<file path="config.mk">
export PLATFORM = asap7
export DESIGN_NAME = i2s_pcm_transmitter
export DESIGN_NICKNAME = d
export VERILOG_FILES = /design/src/rtl/i2s_pcm_transmitter.sv
export SDC_FILE = /design/constraint.sdc
export NUM_CORES = 1
export LEC_CHECK = 0
export ABC_AREA = 1
export ABC_CLOCK_PERIOD_IN_PS = 475
export BUFFER_PORTS_ARGS = -buffer_cell BUFx2_ASAP7_75t_R
export CORE_ASPECT_RATIO = 0.8
export CORE_MARGIN = 1.2
export CORE_UTILIZATION = 50
export CORNER = WC
export DETAILED_ROUTE_END_ITERATION = 8
export PLACE_DENSITY_LB_ADDON = 0.08
export SYNTH_ARGS = -nofsm -noshare
export SYNTH_HDL_FRONTEND = slang
export SYNTH_SLANG_ARGS = --single-unit
</file>
<file path="constraint.sdc">
# times in ps, capacitances in fF
create_clock -name clk -period 475 [get_ports clk]
set_input_delay 23.75 -clock clk [delete_from_list [all_inputs] [get_ports clk]]
set_output_delay 23.75 -clock clk [all_outputs]
set_load 2 [all_outputs]
</file>
<file path="src/rtl/i2s_pcm_transmitter.sv">
// I2S transmitter: serializes one stereo PCM pair per frame onto sck/ws/sd (MSB first,
// one sck after each ws edge). Upstream loads pairs into a one-entry holding register.
// Ports: clk/reset (sync, active-high); enable (run request, sampled at frame boundaries);
//        pcm_left/pcm_right/pcm_valid/pcm_ready (holding-register handshake);
//        sck/ws/sd (registered serial outputs); frame_start/underrun (1-cycle status pulses).
module i2s_pcm_transmitter #(
    parameter int NUMBER_OF_BITS = 12,
    parameter int SLOT_BITS      = 16,
    parameter int CLK_DIV        = 2
) (
    input  logic                      clk,
    input  logic                      reset,
    input  logic                      enable,
    input  logic [NUMBER_OF_BITS-1:0] pcm_left,
    input  logic [NUMBER_OF_BITS-1:0] pcm_right,
    input  logic                      pcm_valid,
    output logic                      pcm_ready,
    output logic                      sck,
    output logic                      ws,
    output logic                      sd,
    output logic                      frame_start,
    output logic                      underrun
);
    localparam int DW = (CLK_DIV > 1) ? $clog2(CLK_DIV) : 1;
    localparam int PW = (SLOT_BITS > 1) ? $clog2(SLOT_BITS) : 1;
    localparam int SW = (NUMBER_OF_BITS > 1) ? $clog2(NUMBER_OF_BITS) : 1;
    localparam logic [DW-1:0] DIV_LAST = DW'(CLK_DIV - 1);
    localparam logic [PW-1:0] P_LAST   = PW'(SLOT_BITS - 1);

    typedef enum logic {IDLE, RUN} state_t;

    state_t                    state, state_nxt;
    logic [DW-1:0]             div_cnt, div_nxt;
    logic [PW-1:0]             p, p_nxt;
    logic                      sck_nxt, ws_nxt, sd_nxt;
    logic                      ready_nxt, fs_nxt, ur_nxt;
    logic [NUMBER_OF_BITS-1:0] hold_left, hold_right, hold_left_nxt, hold_right_nxt;
    logic [NUMBER_OF_BITS-1:0] tx_left, tx_right, tx_left_nxt, tx_right_nxt;
    logic                      fs_event;

    // Slot bit p carries sample[N-p] for 1..N; slot bit 0 and the tail pad are zero.
    function automatic logic bit_at(input logic [NUMBER_OF_BITS-1:0] s, input logic [PW-1:0] pos);
        int pi;
        pi = int'(pos);
        bit_at = 1'b0;
        if (pi >= 1 && pi <= NUMBER_OF_BITS) begin
            bit_at = s[SW'(NUMBER_OF_BITS - pi)];
        end
    endfunction

    always_comb begin
        state_nxt      = state;
        div_nxt        = div_cnt;
        p_nxt          = p;
        sck_nxt        = sck;
        ws_nxt         = ws;
        sd_nxt         = sd;
        ready_nxt      = pcm_ready;
        fs_nxt         = 1'b0;
        ur_nxt         = 1'b0;
        hold_left_nxt  = hold_left;
        hold_right_nxt = hold_right;
        tx_left_nxt    = tx_left;
        tx_right_nxt   = tx_right;
        fs_event       = 1'b0;

        // pcm_ready doubles as "holding register empty", so an accept can
        // never collide with the load that empties it.
        if (pcm_valid && pcm_ready) begin
            hold_left_nxt  = pcm_left;
            hold_right_nxt = pcm_right;
            ready_nxt      = 1'b0;
        end

        case (state)
            IDLE: begin
                sck_nxt = 1'b0;
                ws_nxt  = 1'b1;
                sd_nxt  = 1'b0;
                div_nxt = '0;
                p_nxt   = '0;
                if (enable) begin
                    fs_event = 1'b1;
                end
            end
            RUN: begin
                if (div_cnt == DIV_LAST) begin
                    div_nxt = '0;
                    sck_nxt = ~sck;
                    if (sck) begin
                        // Falling edge: advance the bit position, present the next bit.
                        if (p == P_LAST) begin
                            p_nxt  = '0;
                            ws_nxt = ~ws;
                            sd_nxt = 1'b0;
                            if (ws) begin
                                // End of right slot: frame boundary.
                                if (enable) begin
                                    fs_event = 1'b1;
                                end else begin
                                    state_nxt = IDLE;
                                    ws_nxt    = 1'b1;
                                end
                            end
                        end else begin
                            p_nxt  = p + 1'b1;
                            sd_nxt = bit_at(ws ? tx_right : tx_left, p + 1'b1);
                        end
                    end
                end else begin
                    div_nxt = div_cnt + 1'b1;
                end
            end
            default: state_nxt = IDLE;
        endcase

        if (fs_event) begin
            state_nxt = RUN;
            ws_nxt    = 1'b0;
            p_nxt     = '0;
            sd_nxt    = 1'b0;
            sck_nxt   = 1'b0;
            div_nxt   = '0;
            fs_nxt    = 1'b1;
            if (!pcm_ready) begin
                tx_left_nxt  = hold_left;
                tx_right_nxt = hold_right;
                ready_nxt    = 1'b1;
            end else begin
                // Nothing held: send silence. A pair accepted this same cycle
                // stays in the holding register for the next frame.
                tx_left_nxt  = '0;
                tx_right_nxt = '0;
                ur_nxt       = 1'b1;
            end
        end
    end

    always_ff @(posedge clk) begin
        if (reset) begin
            state       <= IDLE;
            div_cnt     <= '0;
            p           <= '0;
            sck         <= 1'b0;
            ws          <= 1'b1;
            sd          <= 1'b0;
            pcm_ready   <= 1'b1;
            frame_start <= 1'b0;
            underrun    <= 1'b0;
            hold_left   <= '0;
            hold_right  <= '0;
            tx_left     <= '0;
            tx_right    <= '0;
        end else begin
            state       <= state_nxt;
            div_cnt     <= div_nxt;
            p           <= p_nxt;
            sck         <= sck_nxt;
            ws          <= ws_nxt;
            sd          <= sd_nxt;
            pcm_ready   <= ready_nxt;
            frame_start <= fs_nxt;
            underrun    <= ur_nxt;
            hold_left   <= hold_left_nxt;
            hold_right  <= hold_right_nxt;
            tx_left     <= tx_left_nxt;
            tx_right    <= tx_right_nxt;
        end
    end
endmodule

</file>
==> results.sh, run 1 <==
export IMPL_status="finished, final reports clean"
export IMPL_cp_max_fo=26
export IMPL_portBuffers=33
export IMPL_synth_seq_cells=60
export IMPL_yosysWarningCount=1
export IMPL_synth_xor_area_frac=0
export IMPL_core_area_um2=73.9
export IMPL_wirelength_um=610
export IMPL_fin_nets=359
export IMPL_setup_tns_ps=0
export IMPL_crit_chain="INVx1 -> AOI21x1 -> AOI21x1 -> AOI21x1 -> INVx4 -> OA22x2"
export IMPL_hp_class="in -> reg"
export IMPL_final_setup_viol_count=0
export IMPL_wl_m4_um=42
export IMPL_yosys_area_share_simple=0.162
export IMPL_cp_top_family="compound AO/OA/AOI/OAI gates"
export IMPL_final_common_cell="BUFx2"
export IMPL_first_iter_violations=47
export IMPL_synth_compound_area_frac=0.267
export IMPL_worst_pin_slew_ps=235
export IMPL_fin_crit_sh=0.963
export IMPL_path_common_cell="AOI21x1"
export IMPL_io_pins=34
export IMPL_ir_drop_mv=1.94
export IMPL_crit_buf_inv=2
export IMPL_grt_pass1_vias=2351
export IMPL_path_class="reg -> reg"
export IMPL_synthCells=269
export IMPL_grt_usage=0.0636
export IMPL_initial_utilization=0.526
export IMPL_wl_per_cell_um=1.56
export IMPL_fin_cells=392
export IMPL_hpwlAfterDp_um=412
export IMPL_p_leak_nw=547
export IMPL_synthDistinctLibCells=24
export IMPL_cts_tree="done"
export IMPL_critPathLaunchType="flop"
export IMPL_die_h_um=10.3
export IMPL_path_clk_slew_ps=49
export IMPL_cts_sinks=60
export IMPL_crit_arrival_ps=549
export IMPL_drv_cap=0
export IMPL_cts_path_max_buffers=2
export IMPL_cts_made_buffers=9
export IMPL_viasPerCell=6.13
export IMPL_fp_dieW_um=12.3
export IMPL_num_fill_cells=407
export IMPL_grt_setup_unrepaired="no"
export IMPL_period_minus_slack_ps=458
export IMPL_mappedNetlistNets=297
export IMPL_synth_adder_area_share=0
export IMPL_design_area_um2=46.2
export IMPL_ys_seq_area_frac=0.450
export IMPL_die_area_um2=126
export IMPL_synth_comb_area_leader="compound AO/OA/AOI/OAI gates"
export IMPL_drc=0
export IMPL_drv_slew=0
export IMPL_htreeDepth=3
export IMPL_area_growth_pct=18.9
export IMPL_cp_required_ps=566
export IMPL_dp_cells=324
export IMPL_grt_max_degree=50
export IMPL_placed_area_um2=39.8
export IMPL_syn_avg_cell_area_um2=0.145
export IMPL_postRouteAntennaNets=0
export IMPL_relSlewSlack=0.267
export IMPL_wl_m3_um=266
export IMPL_layout_common_cells="99 x BUFx2, 60 x DFFHQNx1, 40 x NAND2x1, 25 x OA211x2, 24 x OAI22x1"
export IMPL_skew_ps=9.02
export IMPL_worst_path_largest_cell_delay_ps=94
export IMPL_cts_resized_gates=0
export IMPL_num_vias=2401
export IMPL_slowest_stage="DFFHQNx1"
export IMPL_drive_gt1_frac=0.461
export IMPL_power_density_nw_per_um2=6360
export IMPL_synth_area_um2=38.9
export IMPL_clk_latency_ps=94
export IMPL_place_congestion=0.552
export IMPL_cts_root_buffer="BUFx2"
export IMPL_finalHoldViolCount=0
export IMPL_grt_first_pass_wirelength_mm=1.03
export IMPL_first_pass_iters=2
export IMPL_rows=28
export IMPL_diodes=0
export IMPL_grt_ovfl_total=0
export IMPL_m2Wirelength_um=270
export IMPL_worst_setup_path_end_kind="flop"
export IMPL_fmax_mhz=2190
[tightest hold or removal path: stages]
cell,delay (ps)
BUFx2,19
BUFx2,28
AOI21x1,31
AND3x1,31
[per-stage QoR]
step                      total power, mW  hold WS (ps)  setup WS [ps]  utilization
after floorplan                     0.164          23.3           82.5            -
after global placement              0.164          66.2           54.6        0.538
after detailed placement            0.164          64.7           40.5        0.538
after CTS                           0.296          10.4           31.2        0.626
after global routing                0.302          1.86           1.36        0.626
final                               0.294          12.7           17.4        0.626
[cells in the mapped netlist]
library cell / count / area, um^2
OA21x2: 3 / 0.306
AO21x1: 3 / 0.262
AND4x1: 1 / 0.102
BUFx2: 36 / 2.62
OAI22x1: 24 / 3.50
OAI21x1: 7 / 0.816
BUFx3: 1 / 0.0875
INVx4: 2 / 0.175
OA211x2: 25 / 2.92
AND2x2: 11 / 0.962
AOI21x1: 12 / 1.40
DFFHQNx1: 60 / 17.5
OA22x2: 1 / 0.146
NAND2x1: 40 / 3.50
AND3x1: 1 / 0.0875
BUFx12f: 4 / 1.05
NAND3x1: 2 / 0.321
INVx2: 2 / 0.117
NAND2x2: 1 / 0.146
NOR2x1: 8 / 0.700
NOR2x2: 2 / 0.292
OR3x1: 2 / 0.175
AOI211x1: 6 / 1.05
INVx1: 15 / 0.656
[sequential cells by signal (all words and copies together), names as in the netlist, 4 cells and up]
signal / cells
hold_left: 12
tx_left: 12
hold_right: 12
tx_right: 12
p: 4
[per-layer routing]
layer  vias up  GRT usage  part of all wire
M1        1018          -                 -
M2        1271      0.145              0.44
M3          81      0.107              0.44
M4          31     0.0347             0.069
M5           0     0.0287             0.051
M6           0          0                 0
M7           -          0                 0
[timing repair]
action | 4_1_cts | 5_1_grt
hold endpoints to repair | 31 | 0
hold buffers | 52 | 0
setup buffers | 0 | 0
[area by class of cell]
type | instances | area (um^2) | area share
multi-input cells | 149 | 16.7 | 0.361
clock inverters | 1 | 0.0729 | 0.00158
clock buffers | 15 | 2.58 | 0.0558
repair buffers | 92 | 6.82 | 0.148
well taps | 56 | 1.63 | 0.0353
inverters | 19 | 0.948 | 0.0205
flip-flops and latches | 60 | 17.5 | 0.378
[report_power, final]
| part | internal (mW) | switching, mW |
|---|---|---|
| Combinational | 0.0176 | 0.0166 |
| Sequential | 0.125 | 0.00509 |
| Clock | 0.0856 | 0.0439 |
[logic make-up (layout without fill, tap and decap cells)]
group	count (synthesis)	after routing
buffers and inverters	60	127
DFF	60	60
and+or+nand+nor	68	68
AOI/OAI and AO/OA	81	81
[worst paths after layout]
check | to | from | depth (start not counted) | slack (ps)
worst max-delay path | pcm_ready | div_cnt | 6 | 17
worst max register to register | pcm_ready | div_cnt | 6 | 17
worst min-delay path | div_cnt | reset | 4 | 13
worst min register to register | tx_left[7] | hold_left[7] | 1 | 73
(Power assumes the default switching activity.)
==> run 2, diff against run 1 <==
- CORE_MARGIN: 1.2 -> default
==> run 2 against run 1 <==
  * Wire length is 0.33% lower
  * Global-route usage is 0.58 points higher
  * Clock skew about the same
  * Flip-flop and latch count is the same
  * Combinational power is essentially flat
  * Cell count did not move
  * Register-to-register slack improved by 10 ps
  * Sequential power is essentially flat
  * Die area is 7.0% lower
  * Fmax up 2.3%
  * Largest cell class unchanged
==> results.sh, run 2 (synthesized netlist as in run 1, its figures left out) <==
export IMPL_wl_per_cell_um=1.55
export IMPL_postRouteAntennaNets=0
export IMPL_holdPathStages=4
export IMPL_critPathLaunchType="flop"
export IMPL_worst_pin_slew_ps=241
export IMPL_setup_tns_ps=0
export IMPL_hpwlAfterDp_um=416
export IMPL_power_density_nw_per_um2=5860
export IMPL_cp_required_ps=564
export IMPL_fp_dieW_um=11.9
export IMPL_path_clk_slew_ps=50
export IMPL_clkPwrFrac=0.384
export IMPL_status="finished, final reports clean"
export IMPL_finalHoldViolCount=0
export IMPL_final_setup_viol_count=0
export IMPL_cts_setup_buffers=0
export IMPL_fin_nets=359
export IMPL_ir_drop_mv=2.36
export IMPL_reg2reg_depth=6
export IMPL_cts_made_buffers=9
export IMPL_grt_first_pass_wirelength_mm=1.03
export IMPL_fmax_mhz=2240
export IMPL_first_iter_violations=78
export IMPL_grt_max_degree=50
export IMPL_crit_start="sck"
export IMPL_viasPerCell=6.20
export IMPL_area_growth_pct=17.4
export IMPL_placed_area_um2=39.8
export IMPL_initial_utilization=0.523
export IMPL_portBuffers=33
export IMPL_die_area_um2=117
export IMPL_diodes=0
export IMPL_drive_gt1_frac=0.461
export IMPL_rrSetupSlack_ps=28
export IMPL_clk_latency_ps=94
export IMPL_place_congestion=0.560
export IMPL_cts_tree="done"
export IMPL_drv_cap=0
export IMPL_internal_power_mw=0.201
export IMPL_first_pass_iters=3
export IMPL_cts_path_max_buffers=2
export IMPL_fin_crit_sh=0.941
export IMPL_design_area_um2=45.6
export IMPL_rows=28
export IMPL_netSwitchingFraction=0.246
export IMPL_grt_pass1_vias=2277
export IMPL_switching_power_mw=0.0658
export IMPL_grt_ovfl_total=0
export IMPL_wirelength_um=608
export IMPL_period_minus_slack_ps=447
export IMPL_holdWs_ps=11.5
export IMPL_p_leak_nw=532
export IMPL_final_common_cell="BUFx2"
export IMPL_r2r_start="sck"
export IMPL_drc=0
export IMPL_cp_max_fo=26
export IMPL_worst_setup_path_end_kind="flop"
export IMPL_skew_ps=9.06
export IMPL_relSlewSlack=0.246
export IMPL_grt_usage=0.0695
export IMPL_grt_setup_unrepaired="no"
export IMPL_comb_power_share=0.129
export IMPL_hp_class="in -> reg"
export IMPL_drv_slew=0
export IMPL_num_vias=2429
export IMPL_path_class="reg -> reg"
export IMPL_cts_root_buffer="BUFx2"
export IMPL_crit_arrival_ps=537
export IMPL_layout_common_cells="100 x BUFx2, 60 x DFFHQNx1, 40 x NAND2x1, 25 x OA211x2, 24 x OAI22x1"
export IMPL_cts_sinks=60
export IMPL_hp_start="reset"
export IMPL_io_pins=34
export IMPL_die_h_um=9.89
export IMPL_core_area_um2=74.3
export IMPL_seqPwrFrac=0.486
export IMPL_htreeDepth=3
run 2: worst paths after layout:
| path | end |
|---|---|
| setup / recovery | pcm_ready |
| hold / removal | p[2] |
| setup reg to reg | pcm_ready |
| hold reg to reg | tx_left[7] |
run 2: area by class of cell:
cell class,instances,area (um^2)
multi-input combinational,149,16.7
inverter,19,0.948
timing repair buffer,92,6.82
tap,56,1.63
clock buffer,13,1.81
sequential,60,17.5
fill,414,28.7
clock inverter,3,0.248
run 2: repair_timing:
action                                 CTS  global route
hold buffers                            52             0
gates resized for setup                  0             0
endpoints found under the hold margin   31             0
setup endpoints to repair                0             0
run 2: power by group through the flow:
stage | sequential, mW | clock [mW] | combinational [mW]
6_report | 0.130 | 0.103 | 0.0346
5_1_grt | 0.130 | 0.108 | 0.0365
3_3_place_gp | 0.135 | 0 | 0.0290
4_1_cts | 0.130 | 0.104 | 0.0346
2_1_floorplan | 0.134 | 0 | 0.0298
3_5_place_dp | 0.135 | 0 | 0.0290
run 2: metal layers:
layer | track usage | routed length (um)
M3 | 0.117 | 270
M4 | 0.0302 | 42
M6 | 0 | 0
M2 | 0.168 | 268
M7 | 0 | 0
M5 | 0.0293 | 26
run 2: stage by stage:
step                       util  instances  total power [mW]  setup WS [ps]
after CTS                 0.614        392             0.269           37.1
final                     0.614        392             0.267           27.8
after detailed placement  0.536        324             0.164           48.4
after global routing      0.614        392             0.275           16.8
after global placement    0.536        324             0.164           54.2
after floorplan               -        269             0.164           82.5
run 2: worst max-delay path: stages, from the launching register on:
cell and delay (ps):
DFFHQNx1 105, INVx4 19, AOI21x1 52, AOI21x1 44, AOI21x1 67, INVx4 77
OA22x2 63
==> run 3, diff against run 2 <==
- MAX_ROUTING_LAYER: default -> M5
==> run 3 against run 2 <==
  * Cell area up 0.16%
  * Fmax up 0.26%
  * Worst setup slack better by 1.2 ps
  * Utilization up 0.098 points
  * Sequential power about the same
  * Critical endpoint is now tx_right[1]
  * Largest power group unchanged
  * Highest routed layer unchanged
==> results.sh, run 3 (synthesized netlist as in run 1, its figures left out) <==
export IMPL_cts_made_buffers=9
export IMPL_period_minus_slack_ps=446
export IMPL_layout_common_cells="103 x BUFx2, 60 x DFFHQNx1, 40 x NAND2x1, 25 x OA211x2, 24 x OAI22x1"
export IMPL_viasPerCell=6.22
export IMPL_multiInputGateArea_um2=16.7
export IMPL_wl_per_cell_um=1.52
export IMPL_path_common_cell="AOI21x1"
export IMPL_critPathLaunchType="flop"
export IMPL_fmax_mhz=2240
export IMPL_hp_class="in -> reg"
export IMPL_worst_path_largest_cell_delay_ps=104
export IMPL_io_pins=34
export IMPL_setup_tns_ps=0
export IMPL_first_iter_violations=51
export IMPL_cp_top_family="compound AO/OA/AOI/OAI gates"
export IMPL_crit_arrival_ps=510
export IMPL_path_clk_slew_ps=48
export IMPL_cts_path_max_buffers=2
export IMPL_cts_tree="done"
export IMPL_clk_latency_ps=93
export IMPL_ctsHoldBuffers=50
export IMPL_hpwlAfterDp_um=422
export IMPL_wirelength_um=601
export IMPL_num_vias=2455
export IMPL_diodes=0
export IMPL_die_h_um=9.89
export IMPL_final_setup_viol_count=0
export IMPL_worst_pin_slew_ps=238
export IMPL_path_class="reg -> reg"
export IMPL_initial_utilization=0.523
export IMPL_drv_slew=0
export IMPL_crit_chain="INVx4 -> AOI21x1 -> AOI21x1 -> AOI21x1 -> INVx4 -> OAI22x1"
export IMPL_core_area_um2=74.3
export IMPL_drc=0
export IMPL_finalHoldViolCount=0
export IMPL_portBuffers=33
export IMPL_area_growth_pct=17.5
export IMPL_final_util=0.615
export IMPL_cts_resized_gates=0
export IMPL_cts_setup_buffers=0
export IMPL_grt_pass1_vias=2286
export IMPL_cp_required_ps=539
export IMPL_status="finished, final reports clean"
export IMPL_cp_max_fo=26
export IMPL_htreeDepth=3
export IMPL_final_common_cell="BUFx2"
export IMPL_postRouteAntennaNets=0
export IMPL_grt_ovfl_total=0
export IMPL_relSlewSlack=0.256
export IMPL_place_congestion=0.634
export IMPL_drv_cap=0
export IMPL_grt_usage=0.0884
export IMPL_slowest_stage="DFFHQNx1"
export IMPL_finalPower_mw=0.260
export IMPL_skew_ps=9.14
export IMPL_fin_nets=362
export IMPL_first_pass_iters=2
export IMPL_grt_max_degree=27
export IMPL_rows=28
export IMPL_grt_setup_unrepaired="no"
export IMPL_ir_drop_mv=1.91
export IMPL_num_fill_cells=390
export IMPL_fp_dieW_um=11.9
export IMPL_crit_buf_inv=2
export IMPL_p_leak_nw=531
export IMPL_cts_root_buffer="BUFx2"
export IMPL_grt_first_pass_wirelength_mm=1.02
export IMPL_cts_sinks=60
export IMPL_seq_area_um2=17.5
export IMPL_design_area_um2=45.7
export IMPL_die_area_um2=117
export IMPL_drive_gt1_frac=0.466
export IMPL_worst_setup_path_end_kind="flop"
export IMPL_holdWs_ps=16.2
export IMPL_fin_crit_sh=0.939
export IMPL_placed_area_um2=40.0
export IMPL_power_density_nw_per_um2=5690
run 3: cell count changes in the layout (fill, tap and decap cells not counted):
cell,delta
BUFx2,+3
BUFx4f,+2
BUFx10,+1
BUFx24,-1
BUFx5,-1
BUFx6f,+1
INVx3,-1
INVx5,-1
run 3: metal layers:
| metal | global-route usage | wire length (um) | up-vias |
|---|---|---|---|
| M1 | - | - | 1024 |
| M2 | 0.169 | 281 | 1310 |
| M3 | 0.116 | 263 | 94 |
| M4 | 0.0246 | 33 | 27 |
| M5 | 0.0264 | 23 | 0 |
| M6 | - | 0 | 0 |
| M7 | - | 0 | - |
run 3: path summary, 6_finish.rpt:
check                  start           to  slack [ps]  cells after the start
setup reg to reg         sck  tx_right[1]          29                      6
hold / removal        enable        state          16                      4
hold reg to reg   tx_left[1]   tx_left[1]          75                      1
setup / recovery         sck  tx_right[1]          29                      6
run 3: area by class of cell:
type,count,share of cell area
sequential,60,0.383
multi-input combinational,149,0.365
timing repair buffer,95,0.155
clock buffer,15,0.0396
tap,56,0.0357
inverter,19,0.0207
clock inverter,1,0.00159
run 3: metrics by stage:
step,setup slack (ps),std cells
2_1_floorplan,82.5,269
3_3_place_gp,54.8,326
3_5_place_dp,48.2,326
4_1_cts,38.4,392
5_1_grt,19.4,395
6_report,29.0,395
run 3: worst register-to-register path, delay by kind of cell (launching register included):
kind | cells | stage delay [ps]
buffers and inverters | 2 | 102
flip-flops | 1 | 104
AO/OA/AOI/OAI | 4 | 211
run 3: report_power, final:
part           internal [mW]  leakage (nW)  switching [mW]
clock                 0.0533          32.6          0.0417
sequential             0.125           161         0.00514
combinational         0.0179           338          0.0168
